## config.mk

```make
export PLATFORM = asap7
export DESIGN_NAME = ustream_decoder
export DESIGN_NICKNAME = d
export VERILOG_FILES = /design/src/rtl/ustream_decoder.sv
export SDC_FILE = /design/constraint.sdc
export NUM_CORES = 1
export LEC_CHECK = 0
export ABC_CLOCK_PERIOD_IN_PS = 280
export BUFFER_PORTS_ARGS = -buffer_cell BUFx2_ASAP7_75t_R
export CORE_MARGIN = 2
export CORE_UTILIZATION = 61
export CORNER = BC
export CTS_BUF_LIST = BUFx2_ASAP7_75t_R
export DETAILED_ROUTE_END_ITERATION = 8
export GPL_TIMING_DRIVEN = 0
export PLACE_DENSITY = 0.83
export SYNTH_ARGS = -nofsm -noshare
export SYNTH_HDL_FRONTEND = slang
export SYNTH_SLANG_ARGS = --single-unit
```

## constraint.sdc

```tcl
# times in ps, capacitances in fF
create_clock -name iClk -period 280 [get_ports iClk]
set_clock_uncertainty 10 [all_clocks]
set_input_delay 56 -clock iClk [delete_from_list [all_inputs] [get_ports iClk]]
set_output_delay 56 -clock iClk [all_outputs]
set_load 2 [all_outputs]
```

## src/rtl/ustream_decoder.sv

```systemverilog
//------------------------------------------------------------------------------
// Module      : ustream_decoder
// Description : Stochastic bitstream decoder. On iStart it counts the ones in
//               a window of 2^BITWIDTH accepted (iValid) samples and publishes
//               the result on oResult with a one-cycle oDone pulse.
//               Optional macro USTREAM_DEC_BIPOLAR_EN selects the bipolar
//               output encoding (2*ones - 2^BITWIDTH); when the macro is
//               undefined the result is the plain ones count.
// Revision    : 1.0 - initial release
//------------------------------------------------------------------------------
`default_nettype none

module ustream_decoder #(
  parameter int BITWIDTH = 8
) (
  input  logic                iClk,
  input  logic                iRst,
  input  logic                iStart,
  input  logic                iValid,
  input  logic                iBit,
  output logic                oBusy,
  output logic                oDone,
  output logic [BITWIDTH+1:0] oResult
);

  // Sample index of the last sample in a window (2^BITWIDTH - 1).
  localparam logic [BITWIDTH:0] CNT_LAST = {1'b0, {BITWIDTH{1'b1}}};
`ifdef USTREAM_DEC_BIPOLAR_EN
  // Window length at result width, used as the bipolar zero offset.
  localparam logic [BITWIDTH+1:0] WINDOW_EXT = {2'b01, {BITWIDTH{1'b0}}};
`endif

  typedef enum logic [1:0] {
    S_IDLE = 2'd0,
    S_RUN  = 2'd1,
    S_DONE = 2'd2
  } state_t;

  state_t              state_q;
  // Both counters carry one extra bit so a full window never wraps.
  logic [BITWIDTH:0]   ones_q;
  logic [BITWIDTH:0]   cnt_q;
  logic                busy_q;
  logic                done_q;
  logic [BITWIDTH+1:0] result_q;

  logic [BITWIDTH:0]   ones_d;
  logic                last_d;
  logic [BITWIDTH+1:0] result_d;

  // Ones count including the current sample, and the encoded result it yields.
  always_comb begin
    ones_d = ones_q + {{BITWIDTH{1'b0}}, iBit};
    last_d = (cnt_q == CNT_LAST);
`ifdef USTREAM_DEC_BIPOLAR_EN
    result_d = {ones_d, 1'b0} - WINDOW_EXT;
`else
    result_d = {1'b0, ones_d};
`endif
  end

  // Control FSM with registered busy/done/result outputs.
  always_ff @(posedge iClk or posedge iRst) begin
    if (iRst) begin
      state_q  <= S_IDLE;
      ones_q   <= '0;
      cnt_q    <= '0;
      busy_q   <= 1'b0;
      done_q   <= 1'b0;
      result_q <= '0;
    end else begin
      done_q <= 1'b0;
      case (state_q)
        S_IDLE: begin
          if (iStart) begin
            ones_q  <= '0;
            cnt_q   <= '0;
            busy_q  <= 1'b1;
            state_q <= S_RUN;
          end
        end
        S_RUN: begin
          if (iValid) begin
            ones_q <= ones_d;
            cnt_q  <= cnt_q + {{BITWIDTH{1'b0}}, 1'b1};
            if (last_d) begin
              // The final sample is folded into the latched result.
              result_q <= result_d;
              busy_q   <= 1'b0;
              done_q   <= 1'b1;
              state_q  <= S_DONE;
            end
          end
        end
        S_DONE: begin
          state_q <= S_IDLE;
        end
        default: begin
          busy_q  <= 1'b0;
          state_q <= S_IDLE;
        end
      endcase
    end
  end

  assign oBusy   = busy_q;
  assign oDone   = done_q;
  assign oResult = result_q;

endmodule

`default_nettype wire

```

# [Word-level counts from Yosys, hierarchy flattened]
# Index checks and enable logic that the tools add are counted.
[word_totals] wordCells=37 register_bits=31 input_bits=5 out_inout_bits=12
[classes] bitwise_logic=1 reduce_logical=6 n_mux=16 eq_ne=6 addsub=2
[ops] operator="$pmux 9 s2" count=2
[ops] operator="$mux 9" count=3
[ops] operator="$add 9x1->9" count=1
[ops] operator="$add 9x1->9 const B" count=1
[ops] operator="$eq 9x8->1 const B" count=1
[ops] operator="$reduce_and 3->1" count=3
[ops] operator="$mux 1" count=6
[ops] operator="$mux 2" count=3
[ops] operator="$ne 2x2->1 const B" count=3
[ops] operator="$pmux 2 s2" count=1
[ops] operator="$reduce_and 4->1" count=1
[ops] operator="$pmux 1 s3" count=1
[ops] operator="$eq 2x1->1 const B" count=1
[ops] operator="$eq 2x2->1 const B" count=1
[ops] operator="$logic_not 2->1" count=1
[ops] operator="$reduce_bool 2->1" count=1
[ops] operator="$not 1->1" count=1

# [Longest topological paths before layout]
# Gate-level depths: netlist of run 1.
[logic_depth] ltp_word=4 mapped_depth=6 ltp_nobuf=4

# [Worst setup path before layout of run 1]
# Ideal clock, no wire load.
[synth_path] kind="register to register" from="reg cnt_q[0]" to="reg result_q[1], in the netlist oResult[1]" setup_slack_ps=74.4 arrival_time_ps=180.9 setup_time_ps=14.6 n_path_buf=1 required_time_ps=255.4 stages_incl_launch_ff=6 period_less_slack_ps=205.6 cell_sequence="DFFASRHQNx1 > OR4x2 > OR5x1 > BUFx6f > NAND2x1 > OA21x2"
[synth_via] elab_chain_len=2
[synth_lines] item="start, declared" line_no="42" text="logic [BITWIDTH:0] cnt_q;"
[synth_lines] item="start signal, assigned" line_no="85" text="cnt_q <= cnt_q + {{BITWIDTH{1'b0}}, 1'b1};"
[synth_lines] item="$eq 9x8->1" line_no="54" text="last_d = (cnt_q == CNT_LAST);"
[synth_lines] item="$reduce_and 3->1 (no line)"
[synth_lines] item="end signal, assigned" line_no="88" text="result_q <= result_d;"
[synth_lines] item="end, declared" line_no="45" text="logic [BITWIDTH+1:0] result_q;"
# No other way between the ends.
# A chain may end at the register's enable or synchronous reset.

# [Final worst setup path of run 1]
[layout_path] from="reg cnt_q[0]" to="reg result_q[2], in the netlist oResult[2]"
# Same word-level chain as after synthesis.

==> results of run 1 <==
==> flip-flops by register name (all words and copies together), names as in the netlist <==
| register | count |
|---|---|
| oDone | 1 |
| ones_q | 9 |
| state_q | 2 |
| oBusy | 1 |
| oResult | 9 |
| cnt_q | 9 |
==> final cells by class <==
class | instances | area share
tap | 46 | 0.04561
sequential | 31 | 0.3996
timing repair buffer | 14 | 0.03470
buffer | 9 | 0.02529
tie | 32 | 0.04760
inverter | 27 | 0.04016
clock inverter | 2 | 0.003966
multi-input combinational | 110 | 0.3882
clock buffer | 6 | 0.01487
==> power by group through the flow <==
stage	sequential, W	clock (W)	combinational (W)
2_1_floorplan	0.000191	0	0.000111
3_3_place_gp	0.000193	0	0.000121
3_5_place_dp	0.000194	0	0.000123
4_1_cts	0.000190	0.0000888	0.000123
5_1_grt	0.000193	0.0000948	0.000129
6_report	0.000190	0.0000876	0.000123
==> per-layer routing <==
metal / global-route usage / vias to the layer above / part of all wire
M1: - / 669 / -
M2: 0.1101 / 959 / 0.37
M3: 0.09641 / 121 / 0.50
M4: 0.02128 / 14 / 0.099
M5: 0.01472 / 0 / 0.030
M6: 0 / 0 / 0
M7: 0 / - / 0
==> cell families after synthesis <==
logic type                synth area share
DFF                                 0.4667
AOI/OAI and AO/OA                   0.1969
buffers and inverters              0.07643
xor gates and xnor gates           0.05096
and+or+nand+nor                     0.2056
other                             0.003474
==> per-stage QoR <==
stage	util	power, W	setup slack [ps]
2_1_floorplan	-	0.0003017	74.44
3_3_place_gp	0.7292	0.0003136	64.50
3_5_place_dp	0.7292	0.0003169	62.65
4_1_cts	0.7432	0.0004022	58.95
5_1_grt	0.7432	0.0004160	53.76
6_report	0.7432	0.0004015	58.58
==> cells in the final DEF, fill, tap and decap left out, drive strengths merged, types with 6 or more instances in the layout <==
cell type | netlist | final
AND3 | 9 | 9
AO21 | 22 | 22
BUF | 9 | 29
DFFASRHQN | 31 | 31
INV | 27 | 29
NAND2 | 8 | 8
NOR2 | 11 | 11
OA21 | 11 | 11
OAI21 | 7 | 7
OR3 | 7 | 7
OR4 | 6 | 6
TIEHI | 1 | 31
==> how the worst max path moves through the flow <==
stage          slack, ps  cells past startpoint    endpoint      from
6_report              59                      5  oResult[2]  cnt_q[0]
5_1_grt               54                      5  oResult[5]  cnt_q[0]
4_1_cts               59                      5  oResult[2]  cnt_q[0]
3_5_place_dp          63                      5  oResult[6]  cnt_q[0]
3_3_place_gp          64                      5  oResult[1]  cnt_q[0]
2_1_floorplan         74                      5  oResult[1]  cnt_q[0]
==> synth_stat cells <==
cell	count	area [um2]
NAND2x1	8	0.6998
AND4x1	2	0.2041
INVx1	27	1.181
BUFx6f	1	0.1458
OA21x2	11	1.123
BUFx3	1	0.08748
AND3x1	9	0.7873
OR4x2	1	0.1166
OR3x1	6	0.5249
XOR2x2	3	0.4811
XNOR2x2	5	0.8019
NOR2x1	11	0.9623
OR4x1	5	0.5103
OR2x2	2	0.1750
OA211x2	1	0.1166
TIELOx1	1	0.04374
BUFx2	7	0.5103
OR3x2	1	0.1021
AOI21x1	2	0.2333
AND2x2	4	0.3499
DFFASRHQNx1	31	11.75
AOI211x1	1	0.1750
OAI21x1	7	0.8165
TIEHIx1	1	0.04374
NAND3x1	1	0.1604
OA31x2	1	0.2187
AO21x1	22	1.925
AND5x1	3	0.3499
OR5x1	2	0.2333
AO32x1	1	0.1166
AO31x2	1	0.2333
==> worst max-delay path, cell delays in order (launching register included) <==
cell and delay [ps]:
DFFASRHQNx1 57, OR4x2 46, OR5x1 46, BUFx6f 22, NAND2x1 9, OA21x2 17
==> impl_metrics.json, run 1 <==
{
  "ff2ff_setup_slack_ps": 59,
  "synth_cells": 179,
  "min_path_cells": 2,
  "clockBufferDepth": 2,
  "min-delay-start": "iValid",
  "clkTransAtPathRegs_ps": 21,
  "multi_input_area_um2": 11.42,
  "placed_cell_area_um2": 28.85,
  "synth_cell_types": 31,
  "grt_pass1_wl_um": 722,
  "regToRegStartpoint": "cnt_q[0]",
  "cts_made_buffers": 5,
  "p_int_w": 0.0002511,
  "relSlewSlack": 0.4032,
  "portBuffers": 14,
  "tightest_slew_ps": 191.0,
  "p_sw_w": 0.0001504,
  "finalHoldViolations": 0,
  "die_h_um": 10.42,
  "yosysSeqAreaShare": 0.4667,
  "setup_tns_ps": 0,
  "postCtsSetupBuffers": 0,
  "coreArea_um2": 39.57,
  "reg2regPathDepth": 5,
  "fp-row-count": 23,
  "ant_nets": 0,
  "required_ps": 294,
  "synth_area_um2": 25.18,
  "via_count": 1763,
  "min_path_type": "in2reg",
  "cts_root_buf": "BUFx2",
  "fp.dieW_um": 10.42,
  "wl_um": 433,
  "finalNonFillerCells": 277,
  "ioPinCount": 17,
  "rsz0062_at_grt": "false",
  "drive_gt1_frac": 0.2641,
  "num-nets-final": 235,
  "cts.hold.buffers_added": 0,
  "drt-initial-drc-count": 54,
  "hold-worst-slack_ps": 28.03,
  "htree_levels": 2,
  "syn_area_per_cell_um2": 0.1407,
  "wire_per_inst_um": 1.563,
  "cts.sinks": 31,
  "power.density_nw_per_um2": 13650,
  "area_growth_pct": 16.79,
  "firstDrtPassIters": 3,
  "dr_wl_m4_um": 43,
  "peakVddDrop_mv": 4.614,
  "cts_resized": 0,
  "slew_violations": 0,
  "max_freq_mhz": 4516,
  "worstPathArrival_ps": 236,
  "final_cell_area_um2": 29.41,
  "power.leakage_nw": 14.67,
  "yosys_warnings": 1,
  "maxCapViolCount": 0,
  "dp_hpwl_um": 321.5,
  "placedCellCount": 269,
  "comb_power_share": 0.307,
  "cp-start-kind": "flip-flop",
  "critPathKind": "reg2reg",
  "cts_tree": "done",
  "period_share": 0.7908,
  "grt_max_degree": 32,
  "worstSetupEndpointType": "flip-flop",
  "post-route-min-period_ps": 221.4,
  "power_frac_clock": 0.218,
  "dr_wl_m3_um": 215,
  "gp_congestion": 0.5153,
  "final-seq-area_um2": 11.75,
  "drc": 0,
  "power_frac_seq": 0.474,
  "setup_viol": 0,
  "via_per_inst": 6.365,
  "grt_remaining_overflow": 0,
  "status": "finished, final reports clean",
  "synth-seq-cells": 31,
  "rr_endpoint": "oResult[2]",
  "grt_pass1_vias": 1622,
  "min_to": "ones_q[2]",
  "insertion_delay_ps": 37,
  "die_area_um2": 108.7,
  "grt_use_total": 0.04972,
  "initial_core_util": 0.6363,
  "swShare": 0.3746,
  "wl_m2_um": 161,
  "n_antenna_cell": 0,
  "fill_cells": 192,
  "cp_max_fo": 10
}
Power figures use the tool's default switching activity.
==> run 2, diff against run 1 <==
ABC_CLOCK_PERIOD_IN_PS = 195   (was 280)
CORE_UTILIZATION = 55   (was 61)
PLACE_DENSITY = 0.79   (was 0.83)
clock period = 195 ps   (was 280 ps; I/O delays follow)
==> run 2 against run 1 <==
Effect of this change: the flow now finishes with violations (negative setup slack); sequential cell count stayed put; sequential power increased by 36%; first-iteration DRC count shrank 17%; total power rose by 51%; highest routed layer unchanged.
==> impl_metrics.json, run 2 (same netlist as run 1, synthesis figures left out) <==
{
  "p_int_w": 0.0003887,
  "rr_endpoint": "oResult[6]",
  "crit_cells": 5,
  "swShare": 0.3598,
  "cp-start-kind": "flip-flop",
  "coreArea_um2": 43.39,
  "power_frac_seq": 0.426,
  "peakVddDrop_mv": 5.178,
  "wl_m2_um": 165,
  "drt-initial-drc-count": 45,
  "cts.sinks": 31,
  "relSlewSlack": 0.4170,
  "insertion_delay_ps": 37,
  "clkTransAtPathRegs_ps": 20,
  "ff2ff_setup_slack_ps": -2,
  "period_share": 1.010,
  "p_sw_w": 0.0002185,
  "cts_root_buf": "BUFx2",
  "multi_input_area_um2": 11.75,
  "crit_family": "simple AND/OR/NAND/NOR gates",
  "placed_cell_area_um2": 28.91,
  "path_buf_inv": 1,
  "max_freq_mhz": 5077,
  "final-seq-area_um2": 11.75,
  "clockBufferDepth": 2,
  "post-route-min-period_ps": 197.0,
  "grt_remaining_overflow": 0,
  "drc": 0,
  "violations": "negative setup slack",
  "reg2regPathDepth": 5,
  "portBuffers": 14,
  "status": "finished, violations left",
  "setup_viol": 3,
  "grt_max_degree": 32,
  "ant_nets": 0,
  "worstSetupEndpointType": "flip-flop",
  "min_path_type": "in2reg",
  "worstPathArrival_ps": 211,
  "required_ps": 209,
  "final_cell_area_um2": 31.26,
  "cp_max_fo": 6,
  "ioPinCount": 17,
  "dr_wl_m4_um": 41,
  "dr_wl_m3_um": 226,
  "cts_tree": "done",
  "via_per_inst": 6.276,
  "power.density_nw_per_um2": 19430,
  "via_count": 1845,
  "slew_violations": 0,
  "critPathLaunch": "cnt_q[5]",
  "finalNonFillerCells": 294,
  "htree_levels": 2,
  "power_frac_clock": 0.193,
  "dp_hpwl_um": 314.5,
  "cts_made_buffers": 5,
  "drive_gt1_frac": 0.3333,
  "mostFrequentLayoutCells": "DFFASRHQNx1 (31), TIEHIx1 (31), INVx1 (27)",
  "tightest_slew_ps": 186.6,
  "worst_slack_ps": -1.956,
  "fp.dieW_um": 10.77,
  "comb_power_share": 0.381,
  "grt_use_total": 0.04930,
  "finalHoldViolations": 0,
  "critPathSlowestCell": "OR5x2",
  "grt_pass1_vias": 1660,
  "wire_per_inst_um": 1.531,
  "critPathKind": "reg2reg",
  "routed.top_layer": "M5",
  "fill_cells": 226,
  "die_h_um": 10.77,
  "placedCellCount": 271,
  "path_cells": "OR4x1 -> OR5x2 -> BUFx6f -> NAND2x2 -> OA21x2",
  "crit_path_max_incr_delay_ps": 48,
  "firstDrtPassIters": 2,
  "gp_congestion": 0.5308,
  "regToRegStartpoint": "cnt_q[5]",
  "endpoint": "oResult[6]",
  "grt_pass1_wl_um": 728,
  "die_area_um2": 115.9,
  "area_growth_pct": 24.14,
  "maxCapViolCount": 0,
  "setup_tns_ps": -3.900,
  "wl_um": 450,
  "power.leakage_nw": 17.17,
  "fp-row-count": 24,
  "n_antenna_cell": 0,
  "num-nets-final": 252,
  "initial_core_util": 0.5803,
  "rsz0062_at_grt": "true"
}
==> run 2: cell type report <==
type	count	share of cell area
buffer	9	0.02519
clock buffer	6	0.01399
inverter	27	0.03778
multi-input combinational	110	0.3759
sequential	31	0.3759
tap	48	0.04478
tie	32	0.04478
timing repair buffer	31	0.08162
==> run 2: worst min path at each step <==
stage / from / endpoint / slack [ps] / cells past startpoint
finish: iValid / ones_q[2] / 11 / 2
CTS: iValid / ones_q[2] / 11 / 2
floorplan: cnt_q[3] / cnt_q[3] / 28 / 1
global route: iValid / ones_q[2] / 9 / 2
global placement: cnt_q[3] / cnt_q[3] / 29 / 1
detailed placement: cnt_q[3] / cnt_q[3] / 29 / 1
==> run 2: power groups by stage <==
stage | combinational, W | sequential (W) | clock (W)
2_1_floorplan | 0.000159 | 0.000274 | 0
3_3_place_gp | 0.000174 | 0.000278 | 0
3_5_place_dp | 0.000175 | 0.000279 | 0
4_1_cts | 0.000227 | 0.000259 | 0.000118
5_1_grt | 0.000240 | 0.000262 | 0.000126
6_report | 0.000231 | 0.000259 | 0.000117
==> run 2: what timing repair did <==
action | CTS | global route
endpoints found under the setup margin | 18 | 11
hold buffers | 0 | 0
gates cloned | 0 | 1
gates resized for setup | 3 | 6
pin swaps | 3 | 2
setup buffers | 13 | 3
==> run 2: per-layer routing <==
metal  vias up  GRT usage
M1         700          -
M2        1030     0.1023
M3          99    0.09886
M4          16    0.01958
M5           0    0.01978
M6           0          0
M7           -          0
==> run 2: per-stage QoR <==
| stage | power [W] | hold slack (ps) | setup slack [ps] | util |
|---|---|---|---|---|
| global route | 0.0006272 | 9.026 | -4.601 | 0.7204 |
| CTS | 0.0006038 | 10.54 | 0.4645 | 0.7077 |
| detailed placement | 0.0004538 | 29.40 | -19.30 | 0.6663 |
| global placement | 0.0004521 | 29.14 | -18.87 | 0.6663 |
| floorplan | 0.0004332 | 27.88 | -7.209 | - |
| finish | 0.0006072 | 11.01 | -1.956 | 0.7204 |
==> run 2: worst reg2reg max path, stage by stage, from the launching register on <==
cell	delay [ps]
DFFASRHQNx1	46
OR4x1	31
OR5x2	48
BUFx6f	22
NAND2x2	12
OA21x2	16
==> run 3, diff against run 2 <==
ABC_CLOCK_PERIOD_IN_PS = 200   (was 195)
CORE_UTILIZATION = 61   (was 55)
PLACE_DENSITY = 0.83   (was 0.79)
REMOVE_ABC_BUFFERS = 1   (was default)
clock period = 200 ps   (was 195 ps; I/O delays follow)
==> run 3 against run 2 <==
Effect of this change: the run now ends clean; critical path depth down 1; clock power down 6%; fmax up 0.77%; critical path type unchanged; largest power group unchanged.
==> impl_metrics.json, run 3 (same netlist as run 1, synthesis figures left out) <==
{
  "status": "finished, final reports clean",
  "coreArea_um2": 39.57,
  "wire_per_inst_um": 1.591,
  "wl_um": 447,
  "maxCapViolCount": 0,
  "cts_tree": "done",
  "clockBufferDepth": 2,
  "mostFrequentLayoutCells": "DFFASRHQNx1 (31), TIEHIx1 (31), INVx1 (27)",
  "worstSetupEndpointType": "flip-flop",
  "ff2ff_setup_slack_ps": 5,
  "drc": 0,
  "power.density_nw_per_um2": 19120,
  "relSlewSlack": 0.4037,
  "grt_max_degree": 32,
  "gp_congestion": 0.5038,
  "portBuffers": 15,
  "via_per_inst": 6.270,
  "post-route-min-period_ps": 195.5,
  "fill_cells": 194,
  "critPathKind": "reg2reg",
  "grt_pass1_wl_um": 728,
  "finalHoldViolations": 0,
  "ioPinCount": 17,
  "cp_max_fo": 12,
  "worstPathArrival_ps": 209,
  "cts_made_buffers": 5,
  "max_freq_mhz": 5116,
  "dp_hpwl_um": 323.7,
  "die_area_um2": 108.7,
  "tightest_slew_ps": 190.8,
  "cp-start-kind": "flip-flop",
  "wl_m2_um": 158,
  "finalPower_w": 0.0005734,
  "fp.dieW_um": 10.42,
  "setup_tns_ps": 0,
  "insertion_delay_ps": 36,
  "grt_remaining_overflow": 0,
  "period_share": 0.9773,
  "setup_viol": 0,
  "htree_levels": 2,
  "peakVddDrop_mv": 5.495,
  "power.leakage_nw": 16.02,
  "cts.sinks": 31,
  "min_path_type": "in2reg",
  "cts_root_buf": "BUFx2",
  "via_count": 1762,
  "fp-row-count": 23,
  "dr_wl_m3_um": 233,
  "ant_nets": 0,
  "initial_core_util": 0.6363,
  "drt-initial-drc-count": 28,
  "drive_gt1_frac": 0.2851,
  "required_ps": 213,
  "n_antenna_cell": 0,
  "firstDrtPassIters": 2,
  "cts.hold.buffers_added": 0,
  "die_h_um": 10.42,
  "grt_pass1_vias": 1689,
  "grt_use_total": 0.05003,
  "clkTransAtPathRegs_ps": 19,
  "area_growth_pct": 19.11,
  "slew_violations": 0,
  "rsz0062_at_grt": "false",
  "num-nets-final": 241,
  "dr_wl_m4_um": 40
}
==> run 3: cell types whose count changed in the layout (fill, tap and decap cells not counted) <==
cell / change
NAND2x1: +3
NAND2x2: -3
BUFx2: -4
BUFx3: -7
NAND3x2: -1
NAND3x1: +1
==> run 3: critical path: stages (launching register included) <==
cell and delay [ps]:
DFFASRHQNx1 54, NAND3x1 34, OA31x2 43, OR3x1 20
AND3x1 19
==> run 3: per-layer routing <==
layer	global-route usage	share of wire	vias to the layer above
M7	0	0	-
M6	0	0	0
M5	0.01660	0.034	0
M4	0.02054	0.089	14
M3	0.1065	0.52	109
M2	0.09883	0.35	960
M1	-	-	679
==> run 3: what timing repair did <==
| item | in CTS | in global routing |
|---|---|---|
| resized for setup | 2 | 0 |
| setup buffers | 9 | 5 |
| pin swaps | 2 | 1 |
| setup endpoints to repair | 15 | 6 |
==> run 3: stage by stage <==
stage / util / std cells / hold slack [ps] / setup slack [ps] / area [um2]
global placement: 0.7122 / 261 / 28.80 / -25.22 / 28.18
finish: 0.7579 / 281 / 13.58 / 4.545 / 29.99
detailed placement: 0.7122 / 261 / 30.60 / -29.25 / 28.18
CTS: 0.7469 / 276 / 12.26 / 1.794 / 29.55
global route: 0.7579 / 281 / 10.92 / 1.064 / 29.99
floorplan: - / 200 / 27.89 / -12.35 / 25.75
==> run 3: worst paths after layout <==
check                           depth (start not counted)       start    endpoint
worst max-delay path                                    4  state_q[0]    cnt_q[2]
worst min-delay path                                    2      iValid   ones_q[2]
worst max register to register                          4  state_q[0]    cnt_q[2]
worst min register to register                          1    cnt_q[3]    cnt_q[3]
max in group asynchronous                               2        iRst    cnt_q[8]
min in group asynchronous                               2        iRst  oResult[2]
==> run 3: report_power, final <==
group          switching, W  leakage [nW]  internal (W)  total [W]
clock network     0.0000702         0.261     0.0000401   0.000110
registers         0.0000361          3.42      0.000222   0.000258
logic              0.000101          12.3      0.000104   0.000205
==> run 3: layout make-up <==
class                           count  area (um2)  area share
Clock buffer                        6      0.4374     0.01458
Inverter                           27       1.181     0.03938
Multi-Input combinational cell    110       11.45      0.3816
Sequential cell                    31       11.75      0.3918
Tap cell                           46       1.341     0.04473
Tie cell                           32       1.400     0.04667
Timing Repair Buffer               29       2.435     0.08119
